## config.mk

```make
export PLATFORM = ihp-sg13g2
export DESIGN_NAME = alarm_ring_ctrl
export DESIGN_NICKNAME = d
export VERILOG_FILES = /design/src/rtl/alarm_pkg.sv /design/src/rtl/alarm_beep_gen.sv /design/src/rtl/alarm_ring_ctrl.sv
export SDC_FILE = /design/constraint.sdc
export NUM_CORES = 1
export LEC_CHECK = 0
export BUFFER_PORTS_ARGS = -buffer_cell sg13g2_buf_2
export CAP_MARGIN = 20
export CORE_MARGIN = 24
export CORE_UTILIZATION = 50
export DETAILED_ROUTE_END_ITERATION = 7
export PLACE_DENSITY_LB_ADDON = 0.2
export SYNTH_ARGS = -nofsm -noshare
export SYNTH_HDL_FRONTEND = slang
export SYNTH_SLANG_ARGS = --single-unit
```

## constraint.sdc

```tcl
create_clock -name clk -period 1.2 [get_ports clk]
set_input_delay 0.24 -clock clk [delete_from_list [all_inputs] [get_ports clk]]
set_output_delay 0.24 -clock clk [all_outputs]
set_load 0.01 [all_outputs]
```

## src/rtl/alarm_pkg.sv

```systemverilog
// Shared alarm session types and default timing.
// Used by the ring controller and the board wrapper.
package alarm_pkg;

  typedef enum logic [1:0] {
    ST_IDLE      = 2'd0,
    ST_RINGING   = 2'd1,
    ST_SNOOZE    = 2'd2,
    ST_DISMISSED = 2'd3
  } state_e;

  localparam int DEF_BEEP_ON       = 2;
  localparam int DEF_BEEP_OFF      = 2;
  localparam int DEF_RING_TIMEOUT  = 32;
  localparam int DEF_SNOOZE_CYCLES = 16;
  localparam int DEF_MAX_SNOOZE    = 3;
  localparam int DEF_CNT_W         = 8;

endpackage

```

## src/rtl/alarm_beep_gen.sv

```systemverilog
// Beep pattern generator: phase counter plus buzzer decode.
// Phase restarts at zero whenever clear is held.
module alarm_beep_gen
  import alarm_pkg::*;
#(
  parameter int BEEP_ON  = DEF_BEEP_ON,
  parameter int BEEP_OFF = DEF_BEEP_OFF,
  parameter int CNT_W    = DEF_CNT_W
) (
  input  logic clk,
  input  logic rst_n,
  input  logic clear,
  input  logic run,
  output logic buzzer
);

  localparam logic [CNT_W-1:0] PH_LAST =
    CNT_W'(BEEP_ON + BEEP_OFF - 1);
  localparam logic [CNT_W-1:0] PH_ON = CNT_W'(BEEP_ON);

  logic [CNT_W-1:0] phase_q;

  // Phase advances while ringing, wrapping at the period end.
  always_ff @(posedge clk or posedge rst_n) begin
    if (rst_n) begin
      phase_q <= '0;
    end else if (clear) begin
      phase_q <= '0;
    end else if (run) begin
      if (phase_q == PH_LAST) phase_q <= '0;
      else                    phase_q <= phase_q + 1'b1;
    end
  end

  // High for the first BEEP_ON cycles of each period.
  always_comb begin
    buzzer = run & (phase_q < PH_ON);
  end

endmodule

```

## src/rtl/alarm_ring_ctrl.sv

```systemverilog
// Alarm session FSM: ring, snooze, stop and auto-timeout.
// Reset is active-high on rst_n and asynchronous.
module alarm_ring_ctrl
  import alarm_pkg::*;
#(
  parameter int BEEP_ON       = DEF_BEEP_ON,
  parameter int BEEP_OFF      = DEF_BEEP_OFF,
  parameter int RING_TIMEOUT  = DEF_RING_TIMEOUT,
  parameter int SNOOZE_CYCLES = DEF_SNOOZE_CYCLES,
  parameter int MAX_SNOOZE    = DEF_MAX_SNOOZE,
  parameter int CNT_W         = DEF_CNT_W
) (
  input  logic       clk,
  input  logic       rst_n,
  input  logic       en,
  input  logic       alarm_in,
  input  logic       snooze_req,
  input  logic       stop_req,
  output logic       buzzer,
  output logic       ringing,
  output logic       snoozed,
  output logic [1:0] state,
  output logic [1:0] snooze_cnt,
  output logic       missed
);

  localparam logic [CNT_W-1:0] RT_LAST =
    CNT_W'(RING_TIMEOUT - 1);
  localparam logic [CNT_W-1:0] SN_LAST =
    CNT_W'(SNOOZE_CYCLES - 1);
  localparam logic [1:0] SN_MAX = 2'(MAX_SNOOZE);

  state_e           state_q, state_d;
  logic [CNT_W-1:0] timer_q, timer_d;
  logic [1:0]       cnt_q, cnt_d;
  logic             missed_d;
  logic             alarm_in_d;
  logic             rise;
  logic             in_ring;
  logic             beep_clear;

  assign rise = alarm_in & ~alarm_in_d;

  // Edge-detect history, independent of state and enable.
  always_ff @(posedge clk or posedge rst_n) begin
    if (rst_n) alarm_in_d <= 1'b0;
    else       alarm_in_d <= alarm_in;
  end

  // Session state, shared timer and snooze accounting.
  always_ff @(posedge clk or posedge rst_n) begin
    if (rst_n) begin
      state_q <= ST_IDLE;
      timer_q <= '0;
      cnt_q   <= '0;
      missed  <= 1'b0;
    end else begin
      state_q <= state_d;
      timer_q <= timer_d;
      cnt_q   <= cnt_d;
      missed  <= missed_d;
    end
  end

  // Next-state logic; enable overrides everything.
  always_comb begin
    state_d  = state_q;
    timer_d  = timer_q;
    cnt_d    = cnt_q;
    missed_d = 1'b0;
    if (!en) begin
      state_d = ST_IDLE;
      timer_d = '0;
      cnt_d   = '0;
    end else begin
      unique case (state_q)
        ST_IDLE: begin
          if (rise) begin
            state_d = ST_RINGING;
            timer_d = '0;
            cnt_d   = '0;
          end
        end
        ST_RINGING: begin
          if (stop_req) begin
            state_d = ST_DISMISSED;
            timer_d = '0;
          end else if (snooze_req && cnt_q < SN_MAX) begin
            state_d = ST_SNOOZE;
            timer_d = '0;
            cnt_d   = cnt_q + 2'd1;
          end else if (timer_q == RT_LAST) begin
            state_d  = ST_DISMISSED;
            timer_d  = '0;
            missed_d = 1'b1;
          end else begin
            timer_d = timer_q + 1'b1;
          end
        end
        ST_SNOOZE: begin
          if (stop_req) begin
            state_d = ST_DISMISSED;
            timer_d = '0;
          end else if (timer_q == SN_LAST) begin
            state_d = ST_RINGING;
            timer_d = '0;
          end else begin
            timer_d = timer_q + 1'b1;
          end
        end
        ST_DISMISSED: begin
          if (!alarm_in) begin
            state_d = ST_IDLE;
            cnt_d   = '0;
          end
        end
        default: begin
          state_d = ST_IDLE;
          timer_d = '0;
          cnt_d   = '0;
        end
      endcase
    end
  end

  assign in_ring    = (state_q == ST_RINGING);
  assign beep_clear = ~en | ~in_ring;

  alarm_beep_gen #(
    .BEEP_ON  (BEEP_ON),
    .BEEP_OFF (BEEP_OFF),
    .CNT_W    (CNT_W)
  ) u_beep (
    .clk    (clk),
    .rst_n  (rst_n),
    .clear  (beep_clear),
    .run    (in_ring),
    .buzzer (buzzer)
  );

  // Status decode straight from the state register.
  always_comb begin
    ringing    = in_ring;
    snoozed    = (state_q == ST_SNOOZE);
    state      = state_q;
    snooze_cnt = cnt_q;
  end

endmodule

```

==> summary.txt, run 1 <==
Synthesis
  • Post-synthesis cell type count: 33
  • Syn Area/Cell: 16.5 um2
  • Syn Inst Count: 134
  • Yosys Warn Count: 1
  • Seq/Total Area, Yosys: 48.9%
  • Synth top area cells: dfrbpq_1 (49%), nor2_1 (5.9%), xnor2_1 (4.6%)
  • Largest area contributor in the netlist: dfrbpq_1
  • Register bit count reported by yosys: 22
  • Yosys top cell area share: 48.9%
  • Synth Cell Area: 2210 um2
  • Synthesized net count: 140

Setup path
  • Worst path required time: 0.96 ns
  • Delay-heaviest family, CP: simple AND/OR/NAND/NOR gates
  • CP max-delay cell: dfrbpq_2
  • CP Capture Type: output port
  • Max FO, Critical Path: 4
  • CP Cell Sequence: or4_1, nor3_2, and2_1, buf_2
  • CP startpoint kind: register
  • Worst Setup Path Type: reg -> out
  • Slowest stage delay, CP: 0.21 ns
  • Buf+Inv Stages, Crit Path: 1
  • Worst EP arrival: 0.89 ns

GRT
  • Remaining Overflow, GRT: 0
  • Vias in the first global route: 945
  • Initial antenna violation count: 0
  • Total track usage: 4.22%
  • Largest net degree at the start of global routing: 9
  • First-pass GRT wire length: 5920 um

Clocking
  • Worst-Skew Late Latency: 0.20 ns
  • CTS tree: done
  • Clk buf depth: 2
  • Total CTS buffers: 5
  • CTS Sinks: 22
  • H-tree levels: 2
  • Cts hold-fix bufs: 0
  • Clock slew at reported path FFs: 0.07 ns
  • Clk root buf: buf_2

STA
  • FMAX: 888 MHz
  • Pins over their fanout limit: 0
  • Min Tclk post-route: 1.13 ns
  • Final setup fails: 0
  • Final Hold Viols: 0
  • Max transition margin: 90.2%
  • Max Slew Vio Count: 0
  • Slew at the pin closest to its max-slew limit: 0.245 ns
  • Tcrit/Tclk final: 93.9%
  • Clock skew: 0.00689 ns
  • Hold slack: 0.159 ns

Pwr
  • Power per Cell Area: 637 nW/um2
  • Power after layout: 1.57 mW
  • Leak Pwr: 107 nW
  • VDD IR max: 6810 uV

Placed design
  • Cell Area, Placed: 2340 um2
  • Port Buffers: 13
  • DP Cell Count: 152
  • DP Wirelength: 2860 um
  • Gpl congestion: 0.475

Routing
  • Routed Wire Length: 3740 um
  • Top sig layer: Metal4
  • Drc violations: 0
  • Drt pass-1 iters: 4
  • Metal4 wire len: 102 um
  • Wire length on Metal2: 2080 um
  • Routed length per placed instance: 22.8 um
  • Number of nets with antenna violations after routing: 0
  • Via count: 983
  • DR WL Metal3: 1550 um
  • Vias per cell: 5.99
  • Initial drt markers: 98

Floorplanning
  • Io pins: 14
  • Well Taps: 0
  • Chip width: 114 um
  • Row cnt: 16
  • Die Y: 114 um
  • Total Die Area: 13100 um2
  • Area of the core: 4010 um2
  • Initial core utilization: 55.1%

Cells and area
  • Final instance area: 2460 um2
  • Antenna diodes: 0
  • P&R area growth vs syn: 11.5%
  • Layout cell share with drive strength beyond 1: 19.5%
  • Non-filler cells, final: 164
  • Layout Nets: 170

Outcome
  • Outcome: finished clean

Hold path
  • Hold crit path type: in -> reg

Flow run
  • Max cap viols: 0
## synthesized netlist by cell type
cell,n
and2_1,4
o21ai_1,8
a221oi_1,1
nand2b_1,5
and4_1,3
nor4_2,1
inv_2,1
or4_1,1
nand3_1,4
nand2_1,8
nand4_1,2
nor3_1,3
a21oi_2,2
a21o_2,1
or2_1,1
and2_2,1
buf_1,1
nand3b_1,1
xnor2_1,7
a22oi_1,5
nor2b_1,6
nor2_2,1
a21o_1,3
xor2_1,4
inv_1,7
mux2_1,1
a21oi_1,6
nor3_2,1
nor4_1,3
nand2b_2,1
buf_8,1
nor2_1,18
dfrbpq_1,22
## power breakdown
| group | switching [mW] | internal [mW] |
|---|---|---|
| clock | 0.157 | 0.0885 |
| combinational | 0.145 | 0.112 |
| sequential | 0.0304 | 1.03 |
| total | 0.332 | 1.23 |
## worst reg2reg max path, stage delays in order (launching register included)
cell and delay [ns]:
dfrbpq_1 0.25, nand2b_2 0.17, a21oi_2 0.12, o21ai_1 0.16, and2_2 0.16, nor3_2 0.09
## sequential cells by signal (all words and copies together) (netlist names)
register and flops:
snooze_cnt 2, timer_q 8, alarm_in_d 1, missed 1, state 2, u_beep.phase_q 8
## timing repair
action,CTS,global route
endpoints found under the setup margin,1,7
pin swaps,0,1
endpoints found under the hold margin,0,0
setup buffers,0,5
gates resized for setup,1,4
## routing by layer
metal   global-route usage [%]  vias to the layer above
Metal5                       0                        -
Metal4                       0                        0
Metal3                    6.16                       28
Metal2                    11.3                      420
Metal1                       -                      535
## area by class of cell
cell class | instances | area (um2)
clock buffer | 5 | 45.4
clock inverter | 2 | 10.9
fill | 211 | 1550
inverter | 8 | 45.4
multi-input combinational | 102 | 1070
sequential | 22 | 1080
timing repair buffer | 25 | 205
## final timing paths
kind | slack [ns] | cells after the start | endpoint | from
max | 0.07 | 4 | buzzer | u_beep.phase_q[5]
min | 0.16 | 1 | alarm_in_d | alarm_in
max reg2reg | 0.12 | 5 | timer_q[0] | state[1]
min reg2reg | 0.31 | 1 | u_beep.phase_q[0] | u_beep.phase_q[0]
max in group asynchronous | 0.56 | 3 | snooze_cnt[0] | rst_n
min in group asynchronous | 0.32 | 2 | u_beep.phase_q[0] | rst_n
## cell usage in the layout, fill, tap and decap left out, drive strengths merged, types with 2 or more instances in the layout
| cell type | count |
|---|---|
| xor2 | 4 |
| buf | 30 |
| nor2 | 19 |
| a22oi | 5 |
| o21ai | 8 |
| nand2 | 8 |
| nand3 | 4 |
| and2 | 5 |
| and4 | 3 |
| nor4 | 4 |
| nor3 | 4 |
| dfrbpq | 22 |
| a21o | 4 |
| nand4 | 2 |
| xnor2 | 7 |
| nor2b | 6 |
| a21oi | 8 |
| nand2b | 6 |
| inv | 10 |
## stage by stage
step           util, %  setup TNS (ns)  setup slack (ns)
3_5_place_dp      58.5               0             0.115
2_1_floorplan        -               0             0.224
3_3_place_gp      58.5               0             0.132
5_1_grt           61.4        -0.00103          -0.00103
6_report          61.4               0            0.0734
4_1_cts           60.1               0            0.0248
## cell families (layout without fill, tap and decap cells)
group / after synthesis / after routing / synth area share (%)
buffers and inverters: 10 / 40 / 3.45
xor gates and xnor gates: 11 / 11 / 7.24
muxes: 1 / 1 / 0.822
and+or+nand+nor: 64 / 64 / 27.1
DFF: 22 / 22 / 48.9
AOI/OAI and AO/OA: 26 / 26 / 12.6
Note: power is estimated with default switching activity, not from simulation.
==> inputs of run 2 (changes only) <==
--- a/config.mk
+++ b/config.mk
@@ -8,7 +8,7 @@
 export BUFFER_PORTS_ARGS = -buffer_cell sg13g2_buf_2
 export CAP_MARGIN = 20
 export CORE_MARGIN = 24
-export CORE_UTILIZATION = 50
+export CORE_UTILIZATION = 45
 export DETAILED_ROUTE_END_ITERATION = 7
 export PLACE_DENSITY_LB_ADDON = 0.2
 export SYNTH_ARGS = -nofsm -noshare
==> summary.txt, run 2 (same netlist as run 1, synthesis figures left out) <==
Setup path
  • Worst reg2reg startpoint: state[1]
  • Delay-heaviest family, CP: simple AND/OR/NAND/NOR gates
  • Worst path required time: 0.96 ns
  • R2R Path End: timer_q[0]
  • Worst Setup Path Type: reg -> out
  • Max FO, Critical Path: 4
  • Slowest stage delay, CP: 0.22 ns
  • Setup crit start: u_beep.phase_q[5]
  • CP max-delay cell: or4_1
  • Worst EP arrival: 0.90 ns
  • CP Depth: 4
  • CP Cell Sequence: or4_1, nor3_2, and2_1, buf_2
  • CP Capture Type: output port
  • CP endpoint: buzzer
  • Buf+Inv Stages, Crit Path: 1
  • Reg2Reg Depth: 5
  • Reg2Reg Setup Slack: 0.11 ns
  • CP startpoint kind: register

STA
  • Max Slew Vio Count: 0
  • Final setup fails: 0
  • Final Hold Viols: 0
  • Clock skew: 0.00327 ns
  • Min Tclk post-route: 1.14 ns
  • Slew at the pin closest to its max-slew limit: 0.226 ns
  • Pins over their fanout limit: 0
  • Hold slack: 0.167 ns
  • Tcrit/Tclk final: 94.7%
  • FMAX: 880 MHz
  • Max transition margin: 91.0%
  • TNS Setup: 0 ns

Routing
  • Drc violations: 0
  • Routed Wire Length: 3550 um
  • Number of nets with antenna violations after routing: 0
  • Initial drt markers: 74
  • Vias per cell: 6.18
  • Via count: 983
  • Drt pass-1 iters: 4
  • Routed length per placed instance: 22.3 um

GRT
  • GR Util Metal4: 0%
  • Grt Metal2 use: 8.56%
  • Remaining Overflow, GRT: 0
  • Largest net degree at the start of global routing: 9
  • Initial antenna violation count: 0
  • Total track usage: 3.72%
  • Vias in the first global route: 1000
  • GR Layer Usage Metal3: 6.53%
  • First-pass GRT wire length: 5830 um
  • GR peak layer: Metal2

Clocking
  • Clk root buf: buf_4
  • Clock slew at reported path FFs: 0.04 ns
  • Total CTS buffers: 5
  • H-tree levels: 2
  • CTS Sinks: 22
  • Worst-Skew Late Latency: 0.19 ns
  • Cts hold-fix bufs: 0
  • CTS tree: done
  • Clk buf depth: 2

Placed design
  • Cell Area, Placed: 2340 um2
  • DP Wirelength: 2740 um
  • Port Buffers: 13
  • Gpl congestion: 0.494
  • DP Cell Count: 152

Hold path
  • HP Start: alarm_in
  • Hold crit path type: in -> reg

Cells and area
  • Commonest non-fill, non-tap cells in the layout: dfrbpq_1 (22), nor2_1 (18), buf_2 (13), inv_1 (9)
  • Most common cell after layout, fill and taps aside: dfrbpq_1
  • Layout Nets: 165
  • Layout cell share with drive strength beyond 1: 17.6%
  • Final instance area: 2430 um2
  • Non-filler cells, final: 159
  • P&R area growth vs syn: 10.4%
  • Antenna diodes: 0
  • Top flop regs: timer_q x8, u_beep.phase_q x8

Floorplanning
  • Initial core utilization: 49.3%
  • Io pins: 14
  • Area of the core: 4470 um2
  • Well Taps: 0
  • Total Die Area: 13900 um2
  • Chip width: 118 um
  • Die Y: 118 um
  • Row cnt: 17

Pwr
  • Power per Cell Area: 672 nW/um2
  • VDD IR max: 3540 uV
  • Leak Pwr: 136 nW

Outcome
  • Outcome: finished clean

Flow run
  • Max cap viols: 0
==> run 2: cell types whose count changed in the layout (fill, tap and decap cells not counted), sizes merged <==
| cell | previous run | this run |
|---|---|---|
| buf | 30 | 25 |
==> run 2: metrics by stage <==
stage | power, mW | utilization, % | worst slack, ns
after floorplan | 1.24 | - | 0.224
after CTS | 1.65 | 54.3 | 0.0286
final | 1.64 | 54.4 | 0.0635
after detailed placement | 1.33 | 52.4 | 0.109
after global routing | 1.71 | 54.4 | -0.0110
after global placement | 1.32 | 52.4 | 0.117
==> run 2: how the worst min path moves through the flow <==
stage | end | slack, ns | cells after the start
final | alarm_in_d | 0.17 | 1
after global routing | alarm_in_d | 0.15 | 1
after CTS | alarm_in_d | 0.16 | 1
after detailed placement | u_beep.phase_q[0] | 0.29 | 1
after global placement | u_beep.phase_q[0] | 0.28 | 1
after floorplan | u_beep.phase_q[0] | 0.27 | 1
==> run 2: report_power, final <==
part	switching, mW	internal, mW
sequential	0.0294	1.04
clock	0.159	0.158
combinational	0.144	0.107
==> run 2: routing by layer <==
layer	share of wire [%]	vias to the layer above	routed length (um)
Metal1	-	532	-
Metal2	52	439	1840
Metal3	47	12	1660
Metal4	1.3	0	46
Metal5	0	-	0
==> run 2: worst register-to-register path, stage by stage, from the launching register on <==
cell and delay (ns):
dfrbpq_1 0.24, nand2b_2 0.18, a21oi_2 0.14, o21ai_1 0.15
and2_2 0.16, nor3_2 0.10
==> run 2: area by class of cell <==
cell class	count	area, um2
Multi-Input combinational cell	102	1060
Timing Repair Buffer	20	169
Clock buffer	5	72.6
Sequential cell	22	1080
Clock inverter	2	10.9
Fill cell	259	2040
Inverter	8	45.4
==> run 2: repair_timing <==
| item | in CTS | in global routing |
|---|---|---|
| setup endpoints to repair | 0 | 1 |
| resized for setup | 0 | 1 |
| setup buffers | 0 | 0 |
==> inputs of run 3 (changes only) <==
--- a/config.mk
+++ b/config.mk
@@ -10,7 +10,8 @@
 export CORE_MARGIN = 24
 export CORE_UTILIZATION = 45
 export DETAILED_ROUTE_END_ITERATION = 7
-export PLACE_DENSITY_LB_ADDON = 0.2
+export PLACE_DENSITY = 0.74
+export SKIP_CTS_REPAIR_TIMING = 1
 export SYNTH_ARGS = -nofsm -noshare
 export SYNTH_HDL_FRONTEND = slang
 export SYNTH_SLANG_ARGS = --single-unit
==> summary.txt, run 3 (same netlist as run 1, synthesis figures left out) <==
Cells and area
  • Most common cell after layout, fill and taps aside: dfrbpq_1
  • P&R area growth vs syn: 10.1%
  • Final instance area: 2430 um2
  • Layout Nets: 164
  • Top flop regs: timer_q x8, u_beep.phase_q x8
  • Post-layout util: 54.3%
  • Layout fillers: 251
  • Layout cell share with drive strength beyond 1: 18.4%
  • Antenna diodes: 0
  • Commonest non-fill, non-tap cells in the layout: dfrbpq_1 (21), nor2_1 (18), buf_2 (13), inv_1 (9)

Floorplanning
  • Total Die Area: 13900 um2
  • Well Taps: 0
  • Row cnt: 17
  • Chip width: 118 um
  • Io pins: 14
  • Area of the core: 4470 um2
  • Initial core utilization: 49.3%
  • Die Y: 118 um

Hold path
  • HP Start: alarm_in
  • Worst hold stages: 1
  • Hold EP: alarm_in_d
  • Hold crit path type: in -> reg

Routing
  • Metal4 wire len: 163 um
  • Via count: 997
  • Routed length per placed instance: 23.4 um
  • Number of nets with antenna violations after routing: 0
  • DR WL Metal3: 1530 um
  • Initial drt markers: 89
  • Vias per cell: 6.31
  • Drc violations: 0
  • Routed Wire Length: 3690 um
  • Drt pass-1 iters: 4
  • Wire length on Metal2: 2000 um

Clocking
  • Total CTS buffers: 5
  • CTS Sinks: 22
  • Worst-Skew Late Latency: 0.19 ns
  • CTS tree: done
  • Clk buf depth: 2
  • Clk root buf: buf_4
  • Clock slew at reported path FFs: 0.04 ns
  • H-tree levels: 2

GRT
  • Vias in the first global route: 998
  • Remaining Overflow, GRT: 0
  • GR Layer Usage Metal3: 5.55%
  • GR Util Metal4: 0%
  • Grt Metal2 use: 11.2%
  • GR peak layer: Metal2
  • First-pass GRT wire length: 6200 um
  • Initial antenna violation count: 0
  • Total track usage: 4.03%
  • Largest net degree at the start of global routing: 9

Pwr
  • VDD IR max: 3160 uV
  • Power per Cell Area: 673 nW/um2
  • Leak Pwr: 138 nW

Setup path
  • Delay-heaviest family, CP: simple AND/OR/NAND/NOR gates
  • Worst path required time: 0.96 ns
  • Worst Setup Path Type: reg -> out
  • Worst EP arrival: 0.89 ns
  • Slowest stage delay, CP: 0.22 ns
  • Reg2Reg Depth: 5
  • R2R Path End: timer_q[0]
  • CP max-delay cell: or4_1
  • CP Capture Type: output port
  • Reg2Reg Setup Slack: 0.10 ns
  • Worst reg2reg startpoint: state[1]
  • CP Cell Sequence: or4_1, nor3_2, and2_1, buf_2
  • Max FO, Critical Path: 4
  • CP startpoint kind: register
  • Buf+Inv Stages, Crit Path: 1
  • CP Depth: 4

STA
  • Max Slew Vio Count: 0
  • Pins over their fanout limit: 0
  • Final setup fails: 0
  • Tcrit/Tclk final: 94.4%
  • RSZ-0062 raised after global routing: no
  • Final Hold Viols: 0
  • Max transition margin: 90.6%
  • Min Tclk post-route: 1.13 ns
  • Slew at the pin closest to its max-slew limit: 0.236 ns
  • FMAX: 883 MHz
  • Clock skew: 0.00128 ns

Placed design
  • Port Buffers: 13
  • DP Wirelength: 2900 um
  • Gpl congestion: 0.499
  • Cell Area, Placed: 2340 um2

Flow run
  • Max cap viols: 0

Outcome
  • Outcome: finished clean
-- run 3: final cells by class --
cell class | instances | area (um2) | share of cell area, %
sequential | 22 | 1080 | 44.4
multi-input combinational | 102 | 1060 | 43.6
timing repair buffer | 19 | 161 | 6.65
clock buffer | 5 | 72.6 | 2.99
inverter | 8 | 45.4 | 1.87
clock inverter | 2 | 10.9 | 0.448
-- run 3: routing by layer --
layer,vias to the layer above,share of wire (%)
Metal2,441,54
Metal3,32,41
Metal1,524,-
Metal5,-,0
Metal4,0,4.4
-- run 3: worst reg2reg max path: stages, from the launching register on --
cell	delay [ns]
dfrbpq_1	0.24
nand2b_2	0.17
a21oi_2	0.14
o21ai_1	0.16
and2_2	0.17
nor3_2	0.09
-- run 3: power by group --
part           internal [mW]  switching (mW)  total [mW]
Sequential              1.04          0.0291        1.07
Combinational          0.106           0.144       0.250
Clock                  0.158           0.157       0.316
Total                   1.30           0.330        1.63
-- run 3: metrics by stage --
step | setup TNS [ns] | setup slack (ns) | total power, mW | instances | hold WS [ns]
2_1_floorplan | 0 | 0.224 | 1.24 | 134 | 0.270
3_3_place_gp | 0 | 0.132 | 1.32 | 151 | 0.284
3_5_place_dp | 0 | 0.129 | 1.33 | 151 | 0.298
4_1_cts | -0.00547 | -0.00547 | 1.65 | 158 | 0.166
5_1_grt | 0 | 0.00474 | 1.72 | 158 | 0.159
6_report | 0 | 0.0670 | 1.63 | 158 | 0.171
-- run 3: how the worst max path moves through the flow --
stage                                  from          to  slack, ns
after floorplan                    state[1]  timer_q[5]       0.22
after global placement             alarm_in  timer_q[5]       0.13
after detailed placement           alarm_in  timer_q[5]       0.13
after CTS                 u_beep.phase_q[2]      buzzer     -0.005
after global routing      u_beep.phase_q[5]      buzzer      0.005
final                     u_beep.phase_q[5]      buzzer       0.07
